<file path="src/rtl/spi_pkg.sv">
// Shared SPI transmitter definitions: FSM states, bus mode and divider default.
package spi_pkg;

    typedef enum logic [2:0] {
        IDLE,
        SETUP,
        SCK_HIGH,
        SCK_LOW,
        HOLD,
        DONE,
        GAP
    } spi_state_e;

    // Mode 0: SCLK idles low, data is sampled on the rising edge.
    localparam logic SPI_CPOL    = 1'b0;
    localparam logic SPI_CPHA    = 1'b0;
    localparam int   CLK_DIV_DEF = 4;

    function automatic logic first_bit(input logic [7:0] b, input logic msb_first);
        return msb_first ? b[7] : b[0];
    endfunction

endpackage

</file>
<file path="src/rtl/spi_clk_div.sv">
// Half-period timer: reloads to CLK_DIV-1 on every state entry and stops at zero.
// Tick is combinational from the counter register; no backpressure.
module spi_clk_div
    import spi_pkg::*;
#(
    parameter int CLK_DIV = CLK_DIV_DEF
) (
    input  logic clk,
    input  logic rst_bar,
    input  logic i_load,
    output logic o_tick
);

    localparam logic [7:0] RELOAD = 8'(CLK_DIV - 1);

    logic [7:0] r_cnt;

    always_ff @(posedge clk or negedge rst_bar) begin
        if (!rst_bar) begin
            r_cnt <= 8'd0;
        end else if (i_load) begin
            r_cnt <= RELOAD;
        end else if (r_cnt != 8'd0) begin
            r_cnt <= r_cnt - 8'd1;
        end
    end

    assign o_tick = (r_cnt == 8'd0);

endmodule

</file>
<file path="src/rtl/spi_master_tx.sv">
// Mode-0 SPI byte transmitter fed by an upstream key buffer; frame starts one clk after d is seen valid.
// Latency: 18*CLK_DIV cycles of cs_n low, ack pulse, then CLK_DIV-cycle gap; upstream waits on transfer_done.
module spi_master_tx
    import spi_pkg::*;
#(
    parameter int CLK_DIV   = CLK_DIV_DEF,
    parameter int MSB_FIRST = 1
) (
    input  logic       clk,
    input  logic       rst_bar,
    input  logic [7:0] d,
    input  logic [1:0] status_ctr,
    output logic       transfer_done,
    output logic       sclk,
    output logic       mosi,
    output logic       cs_n,
    output logic       tx_active
);

    localparam logic MSB = (MSB_FIRST != 0);

    if (CLK_DIV < 2 || CLK_DIV > 255 || SPI_CPHA != 1'b0) begin : g_param_chk
        $error("spi_master_tx: unsupported CLK_DIV or SPI mode");
    end

    spi_state_e r_state;
    spi_state_e w_state_nxt;
    logic [7:0] r_sr;
    logic [2:0] r_bit_cnt;
    logic       r_last;
    logic [1:0] r_rst_sync;
    logic       r_cs_n;
    logic       r_sclk;
    logic       r_mosi;
    logic       r_done;
    logic       r_active;
    logic       w_tick;
    logic       w_load;
    logic       w_latch;
    logic       w_shift;
    logic       w_cs_lo;
    logic [7:0] w_sr_shift;

    spi_clk_div #(.CLK_DIV(CLK_DIV)) u_div (
        .clk     (clk),
        .rst_bar (rst_bar),
        .i_load  (w_load),
        .o_tick  (w_tick)
    );

    always_ff @(posedge clk or negedge rst_bar) begin
        if (!rst_bar) begin
            r_state <= IDLE;
        end else begin
            r_state <= w_state_nxt;
        end
    end

    // r_last marks that the eighth bit has been shifted out, so the low phase after it closes the frame.
    always_comb begin
        w_state_nxt = r_state;
        w_latch     = 1'b0;
        w_shift     = 1'b0;
        case (r_state)
            IDLE: begin
                if (r_rst_sync[1] && status_ctr != 2'd0) begin
                    w_state_nxt = SETUP;
                    w_latch     = 1'b1;
                end
            end
            SETUP:    if (w_tick) w_state_nxt = SCK_HIGH;
            SCK_HIGH: begin
                if (w_tick) begin
                    w_state_nxt = SCK_LOW;
                    w_shift     = 1'b1;
                end
            end
            SCK_LOW:  if (w_tick) w_state_nxt = r_last ? HOLD : SCK_HIGH;
            HOLD:     if (w_tick) w_state_nxt = DONE;
            DONE:     w_state_nxt = GAP;
            GAP:      if (w_tick) w_state_nxt = IDLE;
            default:  w_state_nxt = IDLE;
        endcase
    end

    assign w_load     = (w_state_nxt != r_state);
    assign w_sr_shift = MSB ? {r_sr[6:0], 1'b0} : {1'b0, r_sr[7:1]};
    assign w_cs_lo    = (w_state_nxt == SETUP) || (w_state_nxt == SCK_HIGH) ||
                        (w_state_nxt == SCK_LOW) || (w_state_nxt == HOLD);

    // Outputs are registered from the next state so they line up with r_state without a decode stage.
    always_ff @(posedge clk or negedge rst_bar) begin
        if (!rst_bar) begin
            r_sr       <= 8'd0;
            r_bit_cnt  <= 3'd0;
            r_last     <= 1'b0;
            r_rst_sync <= 2'b00;
            r_cs_n     <= 1'b1;
            r_sclk     <= SPI_CPOL;
            r_mosi     <= 1'b0;
            r_done     <= 1'b0;
            r_active   <= 1'b0;
        end else begin
            r_rst_sync <= {r_rst_sync[0], 1'b1};
            r_cs_n     <= ~w_cs_lo;
            r_sclk     <= SPI_CPOL ^ (w_state_nxt == SCK_HIGH);
            r_done     <= (w_state_nxt == DONE);
            r_active   <= (w_state_nxt != IDLE);
            if (w_latch) begin
                r_sr      <= d;
                r_mosi    <= first_bit(d, MSB);
                r_bit_cnt <= 3'd0;
                r_last    <= 1'b0;
            end else if (w_shift) begin
                r_sr      <= w_sr_shift;
                r_mosi    <= first_bit(w_sr_shift, MSB);
                r_bit_cnt <= r_bit_cnt + 3'd1;
                if (r_bit_cnt == 3'd7) begin
                    r_last <= 1'b1;
                end
            end
        end
    end

    assign transfer_done = r_done;
    assign sclk          = r_sclk;
    assign mosi          = r_mosi;
    assign cs_n          = r_cs_n;
    assign tx_active     = r_active;

endmodule

</file>
<file path="config.mk">
export PLATFORM = asap7
export DESIGN_NAME = spi_master_tx
export DESIGN_NICKNAME = d
export VERILOG_FILES = /design/src/rtl/spi_pkg.sv /design/src/rtl/spi_clk_div.sv /design/src/rtl/spi_master_tx.sv
export SDC_FILE = /design/constraint.sdc
export NUM_CORES = 1
export LEC_CHECK = 0
export BUFFER_PORTS_ARGS = -buffer_cell BUFx2_ASAP7_75t_R
export CAP_MARGIN = 20
export CORE_ASPECT_RATIO = 0.8
export CORE_UTILIZATION = 30
export CORNER = BC
export DETAILED_ROUTE_END_ITERATION = 10
export GPL_TIMING_DRIVEN = 1
export PLACE_DENSITY = 0.48
export SYNTH_ARGS = -nofsm -noshare
export SYNTH_HDL_FRONTEND = slang
export SYNTH_SLANG_ARGS = --single-unit
</file>
<file path="constraint.sdc">
# times in ps, capacitances in fF
create_clock -name clk -period 200 [get_ports clk]
set_input_delay 40 -clock clk [delete_from_list [all_inputs] [get_ports clk]]
set_output_delay 40 -clock clk [all_outputs]
set_load 5 [all_outputs]
</file>
==> results.txt, run 1 <==
Run status = complete, no violations
Relative slew slack = 69.7%
CP Launch Point = u_div.r_cnt[0]
First-pass GRT wire length = 678 um
Post-DP Area = 27.3 um^2
Worst r2r src = u_div.r_cnt[0]
DR pass1 iterations = 2
Setup TNS = 0 ps
Post-CTS sizing = 0
PwrDens = 37700 mW/mm^2
Vias = 1545
Grt total ovfl = 0
Pins Over Slew Limit = 0
Hold_buf cts = 0
CP Class = reg -> reg
# IOs = 17
Crit path DAT = 227 ps
Vias per cell = 5.70
Maximum VDD drop = 6.28 mV
Die width = 11.7 um
Die span in y = 9.72 um
# clock sinks = 29
Path type of the worst min-delay path = in -> reg
Critical path endpoint category = flop
DP HPWL = 310 um
DR WL/cell = 1.49 um
Synth top cells by count = DFFASRHQNx1 (29), INVx1 (23), AND3x1 (12)
Slew @ Worst Pin = 96.9 ps
Core Region = 72.7 um^2
Pre-CTS setup slack = 9.34 ps
Initial Util = 30.8%
RD Place Congestion = 0.513
Die Area = 113 um^2
Main synth FF type = DFFASRHQNx1
R2R Setup Slk = 6 ps
Clock transition at path regs = 23 ps
Final net count = 226
Worst Hold Path EP = r_sr[0]
Final setup margin = 6.45 ps
Routed Antenna Nets = 0
Critical Path RT = 233 ps
Largest cells by area after synthesis = DFFASRHQNx1 (49%), AND3x1 (4.7%), INVx1 (4.5%)
Setup Fix Bufs, Post-CTS = 0
Most common cell in the netlist = DFFASRHQNx1
Pin count of the biggest net entering global routing = 30
Layout cell share with drive strength beyond 1 = 32.6%
Final setup violating endpoints = 0
Average size of a mapped cell = 0.148 um^2
Post-route cell area = 28.3 um^2
Hold violation count in the final report = 0
Fin Clk Skew = 4.00 ps
Critical path peak fanout = 9
Fillcell total = 390
R2R depth = 6
Post-synth cell types = 30
Yosys top cell area share = 49.2%
LEAKAGE = 14.0 nW
Leading area contributor after synthesis = DFFASRHQNx1
Maximum clock rate = 5170 MHz
#FFs+latches synth = 29
Reg2reg end = r_sr[3]
Number of global-route vias before repair = 1541
Initial DRC count = 20
Later-pin clock latency in the skew report = 37 ps
Overall Global Routing Usage = 4.64%
Antenna diodes = 0
I/O Buffers = 16
Hold path depth = 2
Post-Syn Instances = 151
Max-Cap Viols = 0
Final Critical Period = 194 ps
Row count = 28
Final core occ = 38.9%
Final routed DRC violation total = 0
Synth Cell Area = 22.4 um^2
Register area share after synthesis = 49.2%
Htree depth = 2
Startpoint types = flop
Final wirelength = 403 um
Final Cycle Share = 96.8%
CTS tree = built
P&R area growth vs syn = 26.3%
Yosys warns = 1
Clock buffer depth = 2
Number of buffers created by CTS = 5
Hold_sp = d[0]
Async set-reset flop share out of synthesis = 100%
RSZ-0062 raised after global routing = no
Root Buffer = BUFx2
Total power draw = 1.07 mW
[flip-flops by register name, indices dropped and copies added (netlist names)]
register / count
transfer_done: 1
cs_n: 1
r_last: 1
u_div.r_cnt: 8
r_sr: 7
r_bit_cnt: 3
r_rst_sync: 2
r_state: 3
mosi: 1
tx_active: 1
sclk: 1
[cells by family after synthesis]
kind of cell,synth area share (%)
and+or+nand+nor,23.8
AOI/OAI and AO/OA,18.8
DFF,49.2
buffers and inverters,7.30
xor gates and xnor gates,0.717
other,0.196
[worst max-delay path, cell delays in order (launching register included)]
cell and delay [ps]:
DFFASRHQNx1 46, AND4x1 32, AND5x2 36, BUFx3 22
NAND2x1 7, OA211x2 26, AO21x2 18
[per-stage QoR]
stage / cells / hold WS [ps]
after floorplan: 180 / 14.2
after detailed placement: 262 / 31.6
final: 271 / 13.1
after global placement: 262 / 31.0
after CTS: 270 / 13.1
after global routing: 271 / 11.5
[layer usage]
layer	up-vias	GRT usage, %	wire length [um]	share of wire [%]
M1	613	-	-	-
M2	865	9.92	166	41
M3	45	9.09	203	50
M4	22	1.88	16	4.0
M5	0	1.82	16	4.0
M6	0	0	0	0
M7	-	0	0	0
[cell usage in the layout (no fill, tap or decap), types with 2 or more instances in the layout]
cell type	n
OR4x1	3
TIEHIx1	30
BUFx3	16
AO21x1	9
INVx1	23
OR2x2	4
DFFASRHQNx1	29
AO21x2	2
AND4x1	3
OA211x2	6
OAI22x1	2
NAND2x1	7
AND2x2	6
AOI22x1	2
AOI21x1	3
AND5x2	2
AO22x1	2
BUFx12	2
NOR2x1	11
OR3x1	3
BUFx2	22
AO221x1	4
OA21x2	5
AND3x1	12
[how the worst max path moves through the flow]
stage,slack [ps],cells after the start,endpoint
CTS,5,6,r_sr[3]
detailed placement,9,6,r_sr[3]
floorplan,2,7,mosi
finish,6,6,r_sr[3]
global placement,11,6,r_sr[3]
global route,2,6,r_sr[3]
[where the power goes]
group          switching (mW)  internal, mW  total [mW]
combinational           0.272         0.272       0.544
clock                  0.0771         0.107       0.184
sequential             0.0496         0.288       0.338
[final cells by class]
class,instances,area (um^2),share of cell area [%]
clock buffer,8,0.904,3.20
inverter,23,1.01,3.56
multi-input combinational,92,9.70,34.3
sequential,29,11.0,38.9
tap,56,1.63,5.78
tie,30,1.31,4.64
timing repair buffer,33,2.71,9.60
Note: power is estimated with default switching activity, not from simulation.
==> run 2, diff against run 1 <==
--- a/config.mk
+++ b/config.mk
@@ -8,11 +8,11 @@
 export BUFFER_PORTS_ARGS = -buffer_cell BUFx2_ASAP7_75t_R
 export CAP_MARGIN = 20
 export CORE_ASPECT_RATIO = 0.8
-export CORE_UTILIZATION = 30
+export CORE_UTILIZATION = 53
 export CORNER = BC
 export DETAILED_ROUTE_END_ITERATION = 10
 export GPL_TIMING_DRIVEN = 1
-export PLACE_DENSITY = 0.48
+export PLACE_DENSITY = 0.75
 export SYNTH_ARGS = -nofsm -noshare
 export SYNTH_HDL_FRONTEND = slang
 export SYNTH_SLANG_ARGS = --single-unit
==> run 2 against run 1 <==
Against the previous run:
- highest routed layer unchanged
- register-to-register slack about the same
- critical path type unchanged
- die area decreased by 36%
- design area decreased by 2.3%
==> results.txt, run 2 (synthesis gave the netlist of run 1 again) <==
Run status = complete, no violations
Clock buffer depth = 2
Largest register by flop count = u_div.r_cnt
RSZ-0062 raised after global routing = no
Grt total ovfl = 0
First-pass GRT wire length = 663 um
Most common cell after layout, fill and taps aside = TIEHIx1
Reg power frac = 32.0%
Psw = 0.399 mW
Hold violation count in the final report = 0
Startpoint types = flop
Final net count = 224
Final Cycle Share = 97.4%
CP Class = reg -> reg
# clock sinks = 29
LEAKAGE = 13.5 nW
Relative slew slack = 82.5%
Setup Fix Bufs, Post-CTS = 0
Overall Global Routing Usage = 7.13%
Critical path endpoint category = flop
M3 routed WL = 191 um
Max-Cap Viols = 0
Pin count of the biggest net entering global routing = 18
Critical Path RT = 233 ps
Setup TNS = 0 ps
Fin Clk Skew = 2.90 ps
Initial DRC count = 30
Pins Over Slew Limit = 0
RD Place Congestion = 0.508
Most frequent cells in the layout = TIEHIx1 (30), DFFASRHQNx1 (29), INVx1 (23)
DR pass1 iterations = 3
P&R area growth vs syn = 23.5%
Post-route cell area = 27.6 um^2
Comb pwr share = 50.7%
Final setup violating endpoints = 0
Vias = 1587
Final Critical Period = 195 ps
Maximum VDD drop = 11.9 mV
Critical path peak fanout = 9
Max reg flops = 8
Crit path DAT = 228 ps
Post-DP Area = 26.7 um^2
Fillcell total = 220
Path type of the worst min-delay path = in -> async
Antenna diodes = 0
P_int = 0.659 mW
Die width = 9.26 um
Number of global-route vias before repair = 1523
DP HPWL = 311 um
Die span in y = 7.81 um
CTS tree = built
Clock Power Share = 17.3%
Maximum clock rate = 5130 MHz
DR WL/cell = 1.54 um
PwrDens = 38300 mW/mm^2
Die Area = 72.3 um^2
Later-pin clock latency in the skew report = 36 ps
M4 routed WL = 33 um
Slew @ Worst Pin = 56.1 ps
Core Region = 41.0 um^2
Layout cell share with drive strength beyond 1 = 31.9%
Root Buffer = BUFx2
Largest registers = u_div.r_cnt x8, r_sr x7
Row count = 21
Htree depth = 2
Clock transition at path regs = 21 ps
# IOs = 17
Routed Antenna Nets = 0
Sw frac = 37.7%
Final wirelength = 393 um
Hold_buf cts = 0
Number of buffers created by CTS = 5
I/O Buffers = 16
Post-CTS sizing = 0
Vias per cell = 6.22
Routed M2 length = 156 um
Initial Util = 54.5%
Final routed DRC violation total = 0
==> run 2: path summary, 6_finish.rpt <==
check                                from             end  slack [ps]  depth (start not counted)
setup / recovery           u_div.r_cnt[7]            mosi           5                          6
hold / removal                    rst_bar  u_div.r_cnt[4]           7                          1
setup reg to reg           u_div.r_cnt[7]            mosi           5                          6
hold reg to reg             r_rst_sync[0]   r_rst_sync[1]          30                          1
max in group asynchronous         rst_bar         r_sr[5]         145                          2
min in group clk                     d[0]         r_sr[0]          16                          2
==> run 2: per-stage QoR <==
| step | hold WS, ps | power (mW) | setup slack (ps) | utilization [%] | instances |
|---|---|---|---|---|---|
| finish | 7.37 | 1.06 | 5.16 | 67.3 | 255 |
| detailed placement | 31.7 | 0.879 | 10.0 | 65.1 | 247 |
| global route | 7.96 | 1.09 | 1.62 | 67.3 | 255 |
| floorplan | 14.2 | 0.791 | 2.06 | - | 180 |
| CTS | 8.01 | 1.06 | 5.87 | 67.3 | 255 |
| global placement | 31.3 | 0.867 | 11.7 | 65.1 | 247 |
==> run 2: area by class of cell <==
| class | instances | area, um^2 | area share [%] |
|---|---|---|---|
| tie cells | 30 | 1.31 | 4.75 |
| inverters | 23 | 1.01 | 3.64 |
| clock buffers | 8 | 0.904 | 3.27 |
| repair buffers | 31 | 2.48 | 8.98 |
| multi-input cells | 92 | 9.70 | 35.1 |
| well taps | 42 | 1.22 | 4.44 |
| flip-flops and latches | 29 | 11.0 | 39.8 |
==> run 2: layer usage <==
layer	track usage (%)	up-vias	part of all wire (%)
M1	-	609	-
M2	17.0	872	40
M3	14.2	88	49
M4	2.12	18	8.4
M5	1.54	0	2.8
M6	0	0	0
M7	0	-	0
==> run 2: worst max-delay path: stages, from the launching register on <==
cell	delay, ps
DFFASRHQNx1	51
AND4x1	33
AND5x2	35
BUFx3	22
NAND2x1	7
OA211x2	25
AO21x2	18
==> run 2: power groups by stage <==
stage               logic [mW]  clock network [mW]  registers [mW]
floorplan                0.443                   0           0.348
global placement         0.523                   0           0.344
detailed placement       0.534                   0           0.345
CTS                      0.535               0.184           0.339
global route             0.559               0.189           0.343
finish                   0.536               0.183           0.339
==> run 3, diff against run 2 <==
--- a/config.mk
+++ b/config.mk
@@ -13,6 +13,7 @@
 export DETAILED_ROUTE_END_ITERATION = 10
 export GPL_TIMING_DRIVEN = 1
 export PLACE_DENSITY = 0.75
+export SETUP_SLACK_MARGIN = 40.0
 export SYNTH_ARGS = -nofsm -noshare
 export SYNTH_HDL_FRONTEND = slang
 export SYNTH_SLANG_ARGS = --single-unit
==> run 3 against run 2 <==
Against the previous run:
- wire length grew 5.3%
- clock power fell by 23%
- sequential share of layout area is 2.2 points lower
- first-iteration DRC count increased by 10%
- critical path depth is the same
- power increased by 2.8%
- critical endpoint is now r_sr[3]
- largest cell class unchanged
==> results.txt, run 3 (synthesis gave the netlist of run 1 again) <==
Run status = complete, no violations
Pre-CTS setup slack = 11.0 ps
WHS = 7.10 ps
Clock buffer depth = 2
Worst r2r src = u_div.r_cnt[1]
Final routed DRC violation total = 0
Startpoint types = flop
Total power draw = 1.09 mW
Critical path peak fanout = 6
Hold violation count in the final report = 0
Routed Antenna Nets = 0
Most common cell after layout, fill and taps aside = TIEHIx1
First-pass GRT wire length = 690 um
Initial Util = 54.5%
Reg2reg end = r_sr[3]
Initial DRC count = 33
Max reg flops = 8
P&R area growth vs syn = 30.6%
# clock sinks = 29
DP HPWL = 292 um
Htree depth = 2
Setup TNS = 0 ps
CP peak stage delay = 45 ps
Maximum VDD drop = 9.06 mV
I/O Buffers = 16
Hold_buf cts = 0
DR pass1 iterations = 3
Core Region = 41.0 um^2
Vias = 1660
Grt total ovfl = 0
Largest register by flop count = u_div.r_cnt
Die Area = 72.3 um^2
RD Place Congestion = 0.531
Root Buffer = BUFx2
Final wirelength = 414 um
Final setup violating endpoints = 0
Pins Over Slew Limit = 0
WP buf/inv = 1
Maximum clock rate = 5500 MHz
Pin count of the biggest net entering global routing = 18
Most frequent cells in the layout = TIEHIx1 (30), DFFASRHQNx1 (29), BUFx3 (25)
Die width = 9.26 um
Number of buffers created by CTS = 5
Crit path DAT = 215 ps
Slew @ Worst Pin = 57.8 ps
CTS tree = built
CP Class = reg -> reg
Worst path top cell family by delay = simple AND/OR/NAND/NOR gates
Post-DP Area = 26.7 um^2
Antenna diodes = 0
Die span in y = 7.81 um
Fin Clk Skew = 2.98 ps
Relative slew slack = 81.9%
Final net count = 239
Final Cycle Share = 90.9%
Number of global-route vias before repair = 1539
Final setup margin = 18.3 ps
Critical Path RT = 234 ps
Largest registers = u_div.r_cnt x8, r_sr x7
Later-pin clock latency in the skew report = 36 ps
Final Critical Period = 182 ps
# IOs = 17
Overall Global Routing Usage = 7.56%
Crit path cell chain = AND4x1 > AND5x2 > BUFx3 > NAND2x1 > OA211x2 > AO21x2
Layout cell share with drive strength beyond 1 = 38.6%
Post-route cell area = 29.2 um^2
Row count = 21
Max-Cap Viols = 0
R2R depth = 6
CP max stage cell = DFFASRHQNx1
DR WL/cell = 1.53 um
R2R Setup Slk = 18 ps
LEAKAGE = 15.8 nW
Path type of the worst min-delay path = in -> async
PwrDens = 37200 mW/mm^2
Critical path endpoint category = flop
Vias per cell = 6.15
Clock transition at path regs = 21 ps
RSZ-0062 raised after global routing = yes
run 3: changes by cell type in the layout (fill, tap and decap cells not counted), sizes merged:
| cell | change |
|---|---|
| INV | +1 |
| BUF | +14 |
run 3: timing repair:
action                     4_1_cts  5_1_grt
setup endpoints to repair       24       26
gates resized for setup          6        1
setup buffers                   14        2
pin swaps                       13        4
run 3: per-stage QoR:
| step | util, % | std cells |
|---|---|---|
| final | 71.2 | 270 |
| after floorplan | - | 180 |
| after detailed placement | 65.1 | 246 |
| after global routing | 71.2 | 270 |
| after global placement | 65.1 | 246 |
| after CTS | 70.8 | 268 |
run 3: how the worst max path moves through the flow:
stage                        start       to  slack, ps  cells past startpoint
finish              u_div.r_cnt[1]  r_sr[3]         18                      6
floorplan           u_div.r_cnt[0]     mosi          7                      7
CTS                 u_div.r_cnt[0]  r_sr[3]         18                      6
global route        u_div.r_cnt[1]  r_sr[3]         13                      6
detailed placement  u_div.r_cnt[7]  r_sr[3]         11                      6
global placement    u_div.r_cnt[7]  r_sr[3]         14                      6
run 3: area by class of cell:
type	count	area, um^2
sequential	29	11.0
clock inverter	1	0.0729
fill	212	11.8
tap	42	1.22
multi-input combinational	92	9.90
tie	30	1.31
timing repair buffer	46	4.08
inverter	23	1.02
clock buffer	7	0.612
run 3: where the power goes:
part           internal, mW  switching (mW)
clock                0.0649          0.0757
combinational         0.319           0.290
sequential            0.288          0.0501
run 3: metal layers:
layer	vias up	global-route usage (%)	routed length (um)
M1	639	-	-
M2	890	17.4	153
M3	112	15.2	207
M4	19	2.28	41
M5	0	2.34	11
M6	0	0	0
M7	-	0	0
